**src/rtl/bracket_pkg.sv**
```systemverilog
// Shared constants and state encoding for the bracket stream generator and recogniser.
package bracket_pkg;

  localparam int MAXLEN = 16;

  localparam logic [7:0] OPEN_CH  = 8'h28;
  localparam logic [7:0] CLOSE_CH = 8'h29;
  localparam logic [7:0] TERM_CH  = 8'h3B;
  localparam logic [7:0] IDLE_CH  = 8'h00;

  typedef enum logic [1:0] {
    IDLE = 2'd0,
    EMIT = 2'd1,
    TERM = 2'd2,
    DONE = 2'd3
  } state_t;

endpackage

```
**src/rtl/bracket_depth_ctr.sv**
```systemverilog
// Up/down nesting-depth counter; a close at depth zero sets a sticky underflow flag instead of wrapping.
module bracket_depth_ctr #(
  parameter int DW = 5
) (
  input  logic          clk,
  input  logic          clr,
  input  logic          inc,
  input  logic          dec,
  input  logic          clr_cnt,
  output logic [DW-1:0] depth,
  output logic          underflow
);

  always_ff @(posedge clk) begin
    if (clr) begin
      depth     <= '0;
      underflow <= 1'b0;
    end else if (clr_cnt) begin
      // Restart and apply the first character's step in the same cycle.
      depth     <= DW'(inc);
      underflow <= dec;
    end else if (inc) begin
      depth <= depth + DW'(1);
    end else if (dec) begin
      if (depth == '0) underflow <= 1'b1;
      else             depth     <= depth - DW'(1);
    end
  end

endmodule

```
**src/rtl/bracket_stream_tx.sv**
```systemverilog
// Serialises a packed bracket pattern into ASCII characters followed by a terminator,
// tracking nesting balance so the expected recogniser verdict is known.
//
// state | meaning
// IDLE  | bus idle, waiting for start
// EMIT  | out holds a pattern character
// TERM  | out holds the terminator
// DONE  | one-cycle done pulse, bal_err valid
module bracket_stream_tx #(
  parameter int         MAXLEN   = bracket_pkg::MAXLEN,
  parameter logic [7:0] OPEN_CH  = bracket_pkg::OPEN_CH,
  parameter logic [7:0] CLOSE_CH = bracket_pkg::CLOSE_CH,
  parameter logic [7:0] TERM_CH  = bracket_pkg::TERM_CH,
  parameter logic [7:0] IDLE_CH  = bracket_pkg::IDLE_CH
) (
  input  logic                       clk,
  input  logic                       clr,
  input  logic                       start,
  input  logic [MAXLEN-1:0]          pattern,
  input  logic [$clog2(MAXLEN):0]    len,
  input  logic                       hold,
  output logic [7:0]                 out,
  output logic                       out_valid,
  output logic                       busy,
  output logic                       done,
  output logic                       bal_err
);
  import bracket_pkg::*;

  localparam int LW = $clog2(MAXLEN) + 1;

  state_t            state, state_nx;
  logic [MAXLEN-1:0] shadow, shadow_nx;
  logic [LW-1:0]     len_sh, len_nx;
  logic [LW-1:0]     index, index_nx;
  logic [7:0]        out_nx;
  logic              valid_nx, busy_nx, done_nx, bal_nx;
  logic              inc, dec, clr_cnt;
  logic [LW-1:0]     depth;
  logic              underflow;

  bracket_depth_ctr #(.DW(LW)) u_depth (
    .clk       (clk),
    .clr       (clr),
    .inc       (inc),
    .dec       (dec),
    .clr_cnt   (clr_cnt),
    .depth     (depth),
    .underflow (underflow)
  );

  always_comb begin
    state_nx  = state;
    shadow_nx = shadow;
    len_nx    = len_sh;
    index_nx  = index;
    out_nx    = out;
    valid_nx  = out_valid;
    busy_nx   = busy;
    done_nx   = done;
    bal_nx    = bal_err;
    inc       = 1'b0;
    dec       = 1'b0;
    clr_cnt   = 1'b0;
    if (!hold) begin
      case (state)
        IDLE: begin
          out_nx   = IDLE_CH;
          valid_nx = 1'b0;
          busy_nx  = 1'b0;
          done_nx  = 1'b0;
          if (start) begin
            len_nx   = (len > LW'(MAXLEN)) ? LW'(MAXLEN) : len;
            bal_nx   = 1'b0;
            clr_cnt  = 1'b1;
            busy_nx  = 1'b1;
            valid_nx = 1'b1;
            // The first character goes out straight from the input so it appears next cycle.
            if (len_nx == '0) begin
              state_nx  = TERM;
              out_nx    = TERM_CH;
              index_nx  = '0;
              shadow_nx = pattern;
            end else begin
              state_nx  = EMIT;
              out_nx    = pattern[MAXLEN-1] ? OPEN_CH : CLOSE_CH;
              inc       = pattern[MAXLEN-1];
              dec       = !pattern[MAXLEN-1];
              index_nx  = LW'(1);
              shadow_nx = {pattern[MAXLEN-2:0], 1'b0};
            end
          end
        end
        EMIT: begin
          valid_nx = 1'b1;
          busy_nx  = 1'b1;
          if (index == len_sh) begin
            state_nx = TERM;
            out_nx   = TERM_CH;
          end else begin
            out_nx    = shadow[MAXLEN-1] ? OPEN_CH : CLOSE_CH;
            inc       = shadow[MAXLEN-1];
            dec       = !shadow[MAXLEN-1];
            index_nx  = index + LW'(1);
            shadow_nx = {shadow[MAXLEN-2:0], 1'b0};
          end
        end
        TERM: begin
          state_nx = DONE;
          out_nx   = IDLE_CH;
          valid_nx = 1'b0;
          busy_nx  = 1'b0;
          done_nx  = 1'b1;
          bal_nx   = underflow || (depth != '0);
        end
        DONE: begin
          state_nx = IDLE;
          out_nx   = IDLE_CH;
          valid_nx = 1'b0;
          busy_nx  = 1'b0;
          done_nx  = 1'b0;
        end
        default: state_nx = IDLE;
      endcase
    end
  end

  always_ff @(posedge clk) begin
    if (clr) begin
      state     <= IDLE;
      shadow    <= '0;
      len_sh    <= '0;
      index     <= '0;
      out       <= IDLE_CH;
      out_valid <= 1'b0;
      busy      <= 1'b0;
      done      <= 1'b0;
      bal_err   <= 1'b0;
    end else begin
      state     <= state_nx;
      shadow    <= shadow_nx;
      len_sh    <= len_nx;
      index     <= index_nx;
      out       <= out_nx;
      out_valid <= valid_nx;
      busy      <= busy_nx;
      done      <= done_nx;
      bal_err   <= bal_nx;
    end
  end

endmodule

```
**config.mk**
```make
export PLATFORM = asap7
export DESIGN_NAME = bracket_stream_tx
export DESIGN_NICKNAME = d
export VERILOG_FILES = /design/src/rtl/bracket_pkg.sv /design/src/rtl/bracket_depth_ctr.sv /design/src/rtl/bracket_stream_tx.sv
export SDC_FILE = /design/constraint.sdc
export NUM_CORES = 1
export LEC_CHECK = 0
export BUFFER_PORTS_ARGS = -buffer_cell BUFx4_ASAP7_75t_R
export CELL_PAD_IN_SITES_DETAIL_PLACEMENT = 0
export CELL_PAD_IN_SITES_GLOBAL_PLACEMENT = 1
export CORE_MARGIN = 0.75
export CORE_UTILIZATION = 26
export CORNER = BC
export CTS_CLUSTER_DIAMETER = 8
export DETAILED_ROUTE_END_ITERATION = 8
export HOLD_SLACK_MARGIN = 10.0
export PLACE_DENSITY = 0.53
export SLEW_MARGIN = 0
export SYNTH_ARGS = -nofsm -noshare
export SYNTH_HDL_FRONTEND = slang
export SYNTH_HIERARCHICAL = 1
export SYNTH_MINIMUM_KEEP_SIZE = 0
export SYNTH_SLANG_ARGS = --single-unit
export TNS_END_PERCENT = 100
```
**constraint.sdc**
```tcl
# times in ps, capacitances in fF
create_clock -name clk -period 330 [get_ports clk]
set_input_delay 66 -clock clk [delete_from_list [all_inputs] [get_ports clk]]
set_output_delay 66 -clock clk [all_outputs]
set_load 0.5 [all_outputs]
```
==> Yosys cells after proc, flatten, opt, wreduce, memory -nomap -nowiden <==
Cells that the tools add are included.
{ "op_classes": {"addsub": 3, "magnitude_cmp": 1, "eq_ne": 10, "mux": 44, "bitwise": 1, "n_reduce_logical": 25} }
{ "op_table": {"columns": ["operator", "count"], "rows": [
  ["two-way mux 16 bit", 3],
  ["two-way mux 5 bit", 8],
  ["one-hot mux 16 bit (2 select lines)", 1],
  ["one-hot mux 8 bit (3 select lines)", 1],
  ["two-way mux 1 bit", 20],
  ["AND reduction 3 bit", 4],
  ["nonzero test 2 bit", 6],
  ["adder 5 x 1 -> 5 bit, second input constant", 2],
  ["logical NOT 5 bit", 2],
  ["one-hot mux 5 bit (2 select lines)", 1],
  ["!= test 2 bit, second input constant", 4],
  ["one-hot mux 1 bit (2 select lines)", 4],
  ["one-hot mux 2 bit (4 select lines)", 1],
  ["two-way mux 2 bit", 3],
  ["two-way mux 6 bit", 1],
  ["AND reduction 2 bit", 3],
  ["OR reduction 2 bit", 3],
  ["equality test 5 bit", 1],
  ["greater-than comparator 5 bit, second input constant", 1],
  ["nonzero test 5 bit", 1],
  ["subtractor 5 x 1 -> 5 bit, second input constant", 1],
  ["equality test 2 bit, second input constant", 2],
  ["AND reduction 4 bit", 1],
  ["!= test 3 x 2 -> 1 bit, second input constant", 1],
  ["other kinds (8)", 9]
]} }
{ "totals": {"register_bits": 45, "input_bits": 25, "out_inout_bits": 12, "word_cells": 95} }

==> Logic depth before layout (Yosys ltp) <==
Gate-level depths: netlist (run 1).
{ "logic_depth": {"ltp_word": 10, "ltp_mapped": 11} }

==> By module <==
The synthesis (run 1) kept the hierarchy.
{ "by_module_without_submodules": {"columns": ["module", "instances", "cells_per_inst", "area_each_um2", "seq_area_each_um2"], "rows": [
  ["bracket_stream_tx", 1, 280, 32.630, 9.623],
  ["bracket_depth_ctr", 1, 56, 6.474, 1.750]
]} }

==> Worst setup path before layout (run 1) <==
OpenSTA, ideal clock, no wires.
{ "synth_timing": {"kind": "in2reg", "start": "input len[0]", "end": "register u_depth.depth[4]", "t_arrival_ps": 277.8, "required_time_ps": 314.7, "path_slack_ps": 36.9, "path_stages": 10, "n_path_buf": 2, "cell_sequence": "OR5x1 > BUFx2 > BUFx2 > AO32x1 > AND2x2 > FAx1 > AND2x2 > AND3x1 > OR3x1 > AO33x2"} }
{ "synth_between": {"elab_chain_len": 9} }
{ "synth_rtl": {"columns": ["item", "line_no", "rtl"], "rows": [
  ["start: declaration", "bracket_stream_tx.sv:20", "input logic [$clog2(MAXLEN):0] len,"],
  ["greater-than comparator 5 bit", "bracket_stream_tx.sv:73", "len_nx = (len > LW'(MAXLEN)) ? LW'(MAXLEN) : len;"],
  ["two-way mux 5 bit *", "bracket_stream_tx.sv:73", null],
  ["logical NOT 5 bit *", "bracket_stream_tx.sv:79", "if (len_nx == '0) begin"],
  ["two-way mux 1 bit *", "bracket_stream_tx.sv:79", null],
  ["two-way mux 1 bit *", "bracket_stream_tx.sv:72", "if (start) begin"],
  ["one-hot mux 1 bit (2 select lines) *", "bracket_stream_tx.sv:66", "case (state)"],
  ["two-way mux 1 bit *", "bracket_stream_tx.sv:65", "if (!hold) begin"],
  ["net inc", "bracket_stream_tx.sv:38", "logic inc, dec, clr_cnt;"],
  ["!= test 2 x 1 -> 1 bit (no line) / nonzero test 2 bit (equally long branches)", null, null],
  ["AND reduction 2 bit (no line)", null, null],
  ["end signal: assignment", "bracket_depth_ctr.sv:20", "depth <= DW'(inc);"],
  ["end signal: assignment", "bracket_depth_ctr.sv:23", "depth <= depth + DW'(1);"],
  ["end signal: assignment", "bracket_depth_ctr.sv:26", "else depth <= depth - DW'(1);"],
  ["end: declaration", "bracket_depth_ctr.sv:10", "output logic [DW-1:0] depth,"]
]} }
Mark *: on every way through the listed nets, which the timed path passes. The rest lies on a longest branch.
A chain may end at the register's enable or synchronous reset.

==> Worst setup path in the final report (run 1) <==
{ "layout_timing": {"start": "register index[3]", "end": "register u_depth.depth[4]"} }
{ "layout_between": {"elab_chain_len": 6} }
{ "layout_rtl": {"columns": ["item", "line_no", "rtl"], "rows": [
  ["start: declaration", "bracket_stream_tx.sv:35", "logic [LW-1:0] index, index_nx;"],
  ["start signal: assignment", "bracket_stream_tx.sv:143", "index <= index_nx;"],
  ["equality test 5 bit *", "bracket_stream_tx.sv:97", "if (index == len_sh) begin"],
  ["two-way mux 1 bit *", "bracket_stream_tx.sv:97", null],
  ["one-hot mux 1 bit (2 select lines) *", "bracket_stream_tx.sv:66", null],
  ["two-way mux 1 bit *", "bracket_stream_tx.sv:65", null],
  ["net inc", "bracket_stream_tx.sv:38", null],
  ["!= test 2 x 1 -> 1 bit (no line) / nonzero test 2 bit (equally long branches)", null, null],
  ["AND reduction 2 bit (no line)", null, null]
]} }
Marks and branches as above.

==> results.tsv, run 1 <==
metric	value	unit
P_int	346	uW
TritonCTS Sinks	39	
Worst Hold Class	flip-flop to flip-flop	
count leader, synth	INVx1	
number of I/O port buffers	33	
Yosys reg bits	39	
H-tree depth	2	
GR Util All Layers	0.0527	
drt first pass iters	3	
CP Capture Point	u_depth/depth[4]	
ys async rst share	0	
setup tns final	0	ps
n_diodes	0	
maximum clock path buffer count	2	
DR vias	2835	
RePlAce Congestion	0.542	
DRC	0	
Final Hold Viols	0	
total core area	148	um^2
final critical-path share of the clock period	0.887	
slew margin rel.	0.735	
Post-synth top cells	INVx1, DFFHQNx1, OA211x2	
Worst Path Arrival	328	ps
Worst Skew	2.76	ps
Cell variety after synth	38	
Routed Antenna Nets	0	
crit path launch	index[3]	
First DRT Iteration DRCs	78	
global-route wire length before repair	1290	um
Chip Height	13.8	um
sw frac	0.297	
DRT Wirelength	802	um
total grt overflow	0	
maximum clock frequency	3420	MHz
Final Cell Area	43.6	um^2
largest net degree at the start of global routing	40	
share of layout cells above drive strength 1	0.429	
Worst path slowest cell	DFFHQNx1	
Mean Syn Cell Area	0.116	um^2
I/O pin count	37	
Comb power frac	0.294	
count of final setup violators	0	
largest cells by area after synthesis	DFFHQNx1, OA211x2, OR2x2	
Compound-Gate Fraction of Synth Area	0.319	
Adder-Cell Fraction of Synth Area	0.00522	
FF-to-FF path depth	10	
Pins Over Slew Limit	0	
Syn Inst Count	336	
RSZ-0062 raised after global routing	no	
clock latency on the worst-skew pair	43	ps
die area	189	um^2
crit-path max FO	10	
launching point of the worst reg2reg path	index[3]	
ys flop type	DFFHQNx1	
Seq/Total Area, Yosys	0.291	
synthesized cell area	39.1	um^2
cells along the critical path	XOR2x2 -> AO221x1 -> OA31x2 -> AO32x1 -> AND2x2 -> FAx1 -> AND2x2 -> AND3x1 -> OR3x1 -> AO33x2	
nets	375	
wire per inst	1.82	um
CTS root buf	BUFx4	
Pwr Density	11300	nW/um^2
post-route minimum period	293	ps
XOR/XNOR share of the synthesized area	0.0127	
filler cell count	696	
post-CTS setup buffers	0	
clock transition at the registers of the reported paths	19	ps
Worst VDD drop	1970	uV
crit-path most repeated cell	AND2x2	
Simple-Gate Fraction of Synth Area	0.244	
Worst-Margin Slew	85.0	ps
cts hold-fix bufs	0	
Final HPWL DP	569	um
Placed Area	42.7	um^2
TritonCTS clock tree	built	
multi-input logic area	22.7	um^2
largest family of logic cells by synthesized area	compound AO/OA/AOI/OAI gates	
final core utilization	0.294	
initial core utilization	0.264	
Clock power frac	0.261	
Max Cap Violations	0	
status	completed	
Setup crit start kind	flip-flop	
yosys warns	33	
leakage	27.9	nW
Crit Path Category	flip-flop to flip-flop	
Required @ worst endpoint	365	ps
CP max stage delay	49	ps
P_sw	146	uW
Layout area overhead	11.5	%
Core Rows	45	
total CTS buffers	5	
crit end category	flip-flop	
overall die width	13.8	um
Post-CTS Resized	0	
sequential share of power	0.444	
Synth area leader	DFFHQNx1	
reg2reg setup slack	37	ps
Storage cell area	11.4	um^2
Synth top area share	0.291	
Avg Vias per Cell	6.44	
Worst R2R End	u_depth/depth[4]	
vias in the first global route	2646	
==> stage by stage <==
step	total power, mW	hold WS [ps]	std cells	setup slack, ps
finish	0.493	47.5	440	37.2
CTS	0.497	47.8	440	40.0
detailed placement	0.371	47.6	432	37.3
floorplan	0.353	46.7	338	36.9
global placement	0.372	47.4	432	41.1
global route	0.511	46.7	440	29.1
==> cells in the final DEF (no fill, tap or decap), types with 4 or more instances in the layout <==
cell type | Yosys | final
AOI21x1 | 18 | 18
OA21x2 | 15 | 15
DFFHQNx1 | 39 | 39
NOR2x1 | 13 | 13
AO21x1 | 27 | 27
OAI21x1 | 4 | 4
OR2x2 | 28 | 28
OR3x1 | 6 | 6
BUFx3 | 3 | 5
BUFx4 | 0 | 38
NAND2x1 | 12 | 12
INVx1 | 41 | 41
OR4x1 | 6 | 6
AND2x2 | 10 | 10
AND3x1 | 15 | 15
OA211x2 | 36 | 36
==> worst max-delay path: cells and delay by family (launching register included) <==
family / cells / cell delay, ps
AO/OA/AOI/OAI: 4 / 101
XOR/XNOR: 1 / 23
adder cells (fa/ha/maj): 1 / 26
flip-flops: 1 / 49
AND/OR/NAND/NOR: 4 / 83
==> state kept, by name, indices dropped and copies added (netlist names) <==
name,cells
bal_err,1
state,2
len_sh,5
index,5
shadow,16
u_depth/depth,5
done,1
u_depth/underflow,1
out,3
==> final cells by class <==
cell class | instances | share of cell area
multi-input cells | 218 | 0.521
flip-flops and latches | 39 | 0.261
repair buffers | 38 | 0.0873
well taps | 90 | 0.0602
inverters | 44 | 0.0465
clock buffers | 7 | 0.0197
tie cells | 3 | 0.00301
clock inverters | 1 | 0.00167
==> power groups by stage <==
stage,Combinational [mW],Clock [mW],Sequential [mW]
after detailed placement,0.146,0,0.225
after global routing,0.153,0.139,0.219
after global placement,0.146,0,0.225
after floorplan,0.132,0,0.221
after CTS,0.146,0.132,0.219
final,0.145,0.129,0.219
==> per-layer routing <==
layer  global-route usage  vias to the layer above  wire, um
M7                      0                        -         0
M6                      0                        0         0
M5                 0.0183                        0        24
M4                 0.0129                       28        37
M3                 0.0961                       97       363
M2                  0.130                     1541       376
M1                      -                     1169         -
==> worst min path at each step <==
stage,start,to,cells past startpoint
final,shadow[3],shadow[3],2
after global routing,len[4],len_sh[4],2
after CTS,shadow[3],shadow[3],2
after detailed placement,shadow[7],shadow[7],2
after global placement,shadow[6],shadow[6],2
after floorplan,shadow[12],shadow[12],2
==> kinds of logic (layout without fill, tap and decap cells) <==
kind of cell | Yosys count | after routing
simple gates | 103 | 103
fa+ha+maj | 1 | 1
buf+inv | 78 | 90
other cells | 1 | 3
xor+xnor | 3 | 3
compound gates | 111 | 111
flops | 39 | 39
(Power assumes the default switching activity.)
==> run 2: changes to the inputs <==
- CORE_UTILIZATION: 26 -> 29
- PLACE_DENSITY: 0.53 -> 0.57
==> results.tsv, run 2 (synthesis gave the netlist of run 1 again) <==
metric	value	unit
post-CTS setup buffers	0	
Worst Skew	2.89	ps
sequential share of power	0.463	
H-tree depth	2	
filler cell count	649	
Chip Height	13.1	um
I/O pin count	37	
wire length on M3	353	um
crit-path max FO	10	
total core area	131	um^2
clock transition at the registers of the reported paths	19	ps
hold depth	2	
maximum clock path buffer count	2	
Pins Over Slew Limit	0	
setup tns final	0	ps
TritonCTS clock tree	built	
Core Rows	42	
Final HPWL DP	558	um
drt first pass iters	4	
Routed Antenna Nets	0	
GR Util All Layers	0.0575	
Setup crit start kind	flip-flop	
multi-input logic area	22.7	um^2
nets	375	
Worst Hold Class	flip-flop to flip-flop	
clock latency on the worst-skew pair	43	ps
post-route minimum period	300	ps
Max Cap Violations	0	
FF-to-FF path depth	10	
Crit Path Category	flip-flop to flip-flop	
Final Hold Viols	0	
slew margin rel.	0.740	
die area	172	um^2
RePlAce Congestion	0.546	
M2 WL	380	um
Avg Vias per Cell	6.58	
Comb power frac	0.309	
First DRT Iteration DRCs	79	
max reg flops	16	
Worst R2R End	u_depth/depth[4]	
Worst VDD drop	2560	uV
DRC	0	
sw frac	0.313	
final critical-path share of the clock period	0.908	
hold_sp	shadow[5]	
n_diodes	0	
P_sw	148	uW
count of final setup violators	0	
global-route wire length before repair	1270	um
Hold Path End	shadow[5]	
final core utilization	0.330	
P_int	325	uW
total CTS buffers	5	
CTS root buf	BUFx4	
DR vias	2855	
Required @ worst endpoint	365	ps
initial core utilization	0.298	
number of I/O port buffers	33	
wire per inst	1.86	um
Pwr Density	10900	nW/um^2
status	completed	
maximum clock frequency	3340	MHz
TritonCTS Sinks	39	
DRT Wirelength	808	um
M4 wire length	48	um
largest net degree at the start of global routing	40	
total grt overflow	0	
RSZ-0062 raised after global routing	no	
commonest non-fill, non-tap cells in the layout	INVx1, DFFHQNx1, BUFx4	
Storage cell area	11.4	um^2
overall die width	13.1	um
reg2reg setup slack	30	ps
Clock power frac	0.229	
cts hold-fix bufs	0	
Biggest register	shadow	
vias in the first global route	2611	
most common cell after layout, fill and taps aside	INVx1	
Worst-Margin Slew	83.2	ps
Layout area overhead	10.5	%
Worst Path Arrival	335	ps
leakage	27.6	nW
share of layout cells above drive strength 1	0.429	
crit end category	flip-flop	
Post-CTS Resized	0	
launching point of the worst reg2reg path	index[1]	
[run 2: changes by cell type in the layout (fill, tap and decap cells not counted), sizes merged]
| cell | change |
|---|---|
| BUF | -1 |
| INV | +1 |
[run 2: worst max path at each step]
stage	slack [ps]	depth (start not counted)	to	from
floorplan	37	10	u_depth/depth[4]	len[0]
global placement	33	10	u_depth/depth[4]	index[1]
detailed placement	30	10	u_depth/depth[4]	index[1]
CTS	32	10	u_depth/depth[4]	index[1]
global route	23	10	u_depth/depth[4]	index[1]
finish	30	10	u_depth/depth[4]	index[1]
[run 2: power groups by stage]
| stage | Combinational (mW) | Clock, mW | Sequential, mW |
|---|---|---|---|
| floorplan | 0.132 | 0 | 0.221 |
| finish | 0.146 | 0.108 | 0.219 |
| global route | 0.153 | 0.117 | 0.219 |
| detailed placement | 0.146 | 0 | 0.225 |
| global placement | 0.146 | 0 | 0.225 |
| CTS | 0.147 | 0.112 | 0.219 |
[run 2: metrics by stage]
step	total power, mW	hold slack, ps	worst slack, ps	instances	cell area, um^2
5_1_grt	0.490	48.2	23.4	434	43.2
3_3_place_gp	0.372	47.4	32.7	426	42.5
2_1_floorplan	0.353	46.7	36.9	338	39.2
3_5_place_dp	0.372	47.6	29.9	426	42.5
6_report	0.473	47.7	30.3	434	43.2
4_1_cts	0.477	48.0	31.6	434	43.2
[run 2: worst max-delay path: stages (launching register included)]
cell and delay [ps]:
DFFHQNx1 57, XOR2x1 23, AO221x2 31, OA31x2 24, AO32x1 24, AND2x2 25
FAx1 26, AND2x2 23, AND3x1 22, OR3x1 13, AO33x2 20
[run 2: cell type report]
| cell class | count | area share |
|---|---|---|
| multi-input cells | 218 | 0.525 |
| flip-flops and latches | 39 | 0.263 |
| repair buffers | 38 | 0.0881 |
| well taps | 84 | 0.0567 |
| inverters | 44 | 0.0469 |
| clock buffers | 6 | 0.0135 |
| clock inverters | 2 | 0.00337 |
| tie cells | 3 | 0.00304 |
[run 2: metal layers]
layer | share of wire | GRT usage | vias to the layer above
M6 | 0 | 0 | 0
M2 | 0.47 | 0.144 | 1547
M3 | 0.44 | 0.101 | 114
M1 | - | - | 1169
M5 | 0.031 | 0.0196 | 0
M7 | 0 | 0 | -
M4 | 0.059 | 0.0176 | 25
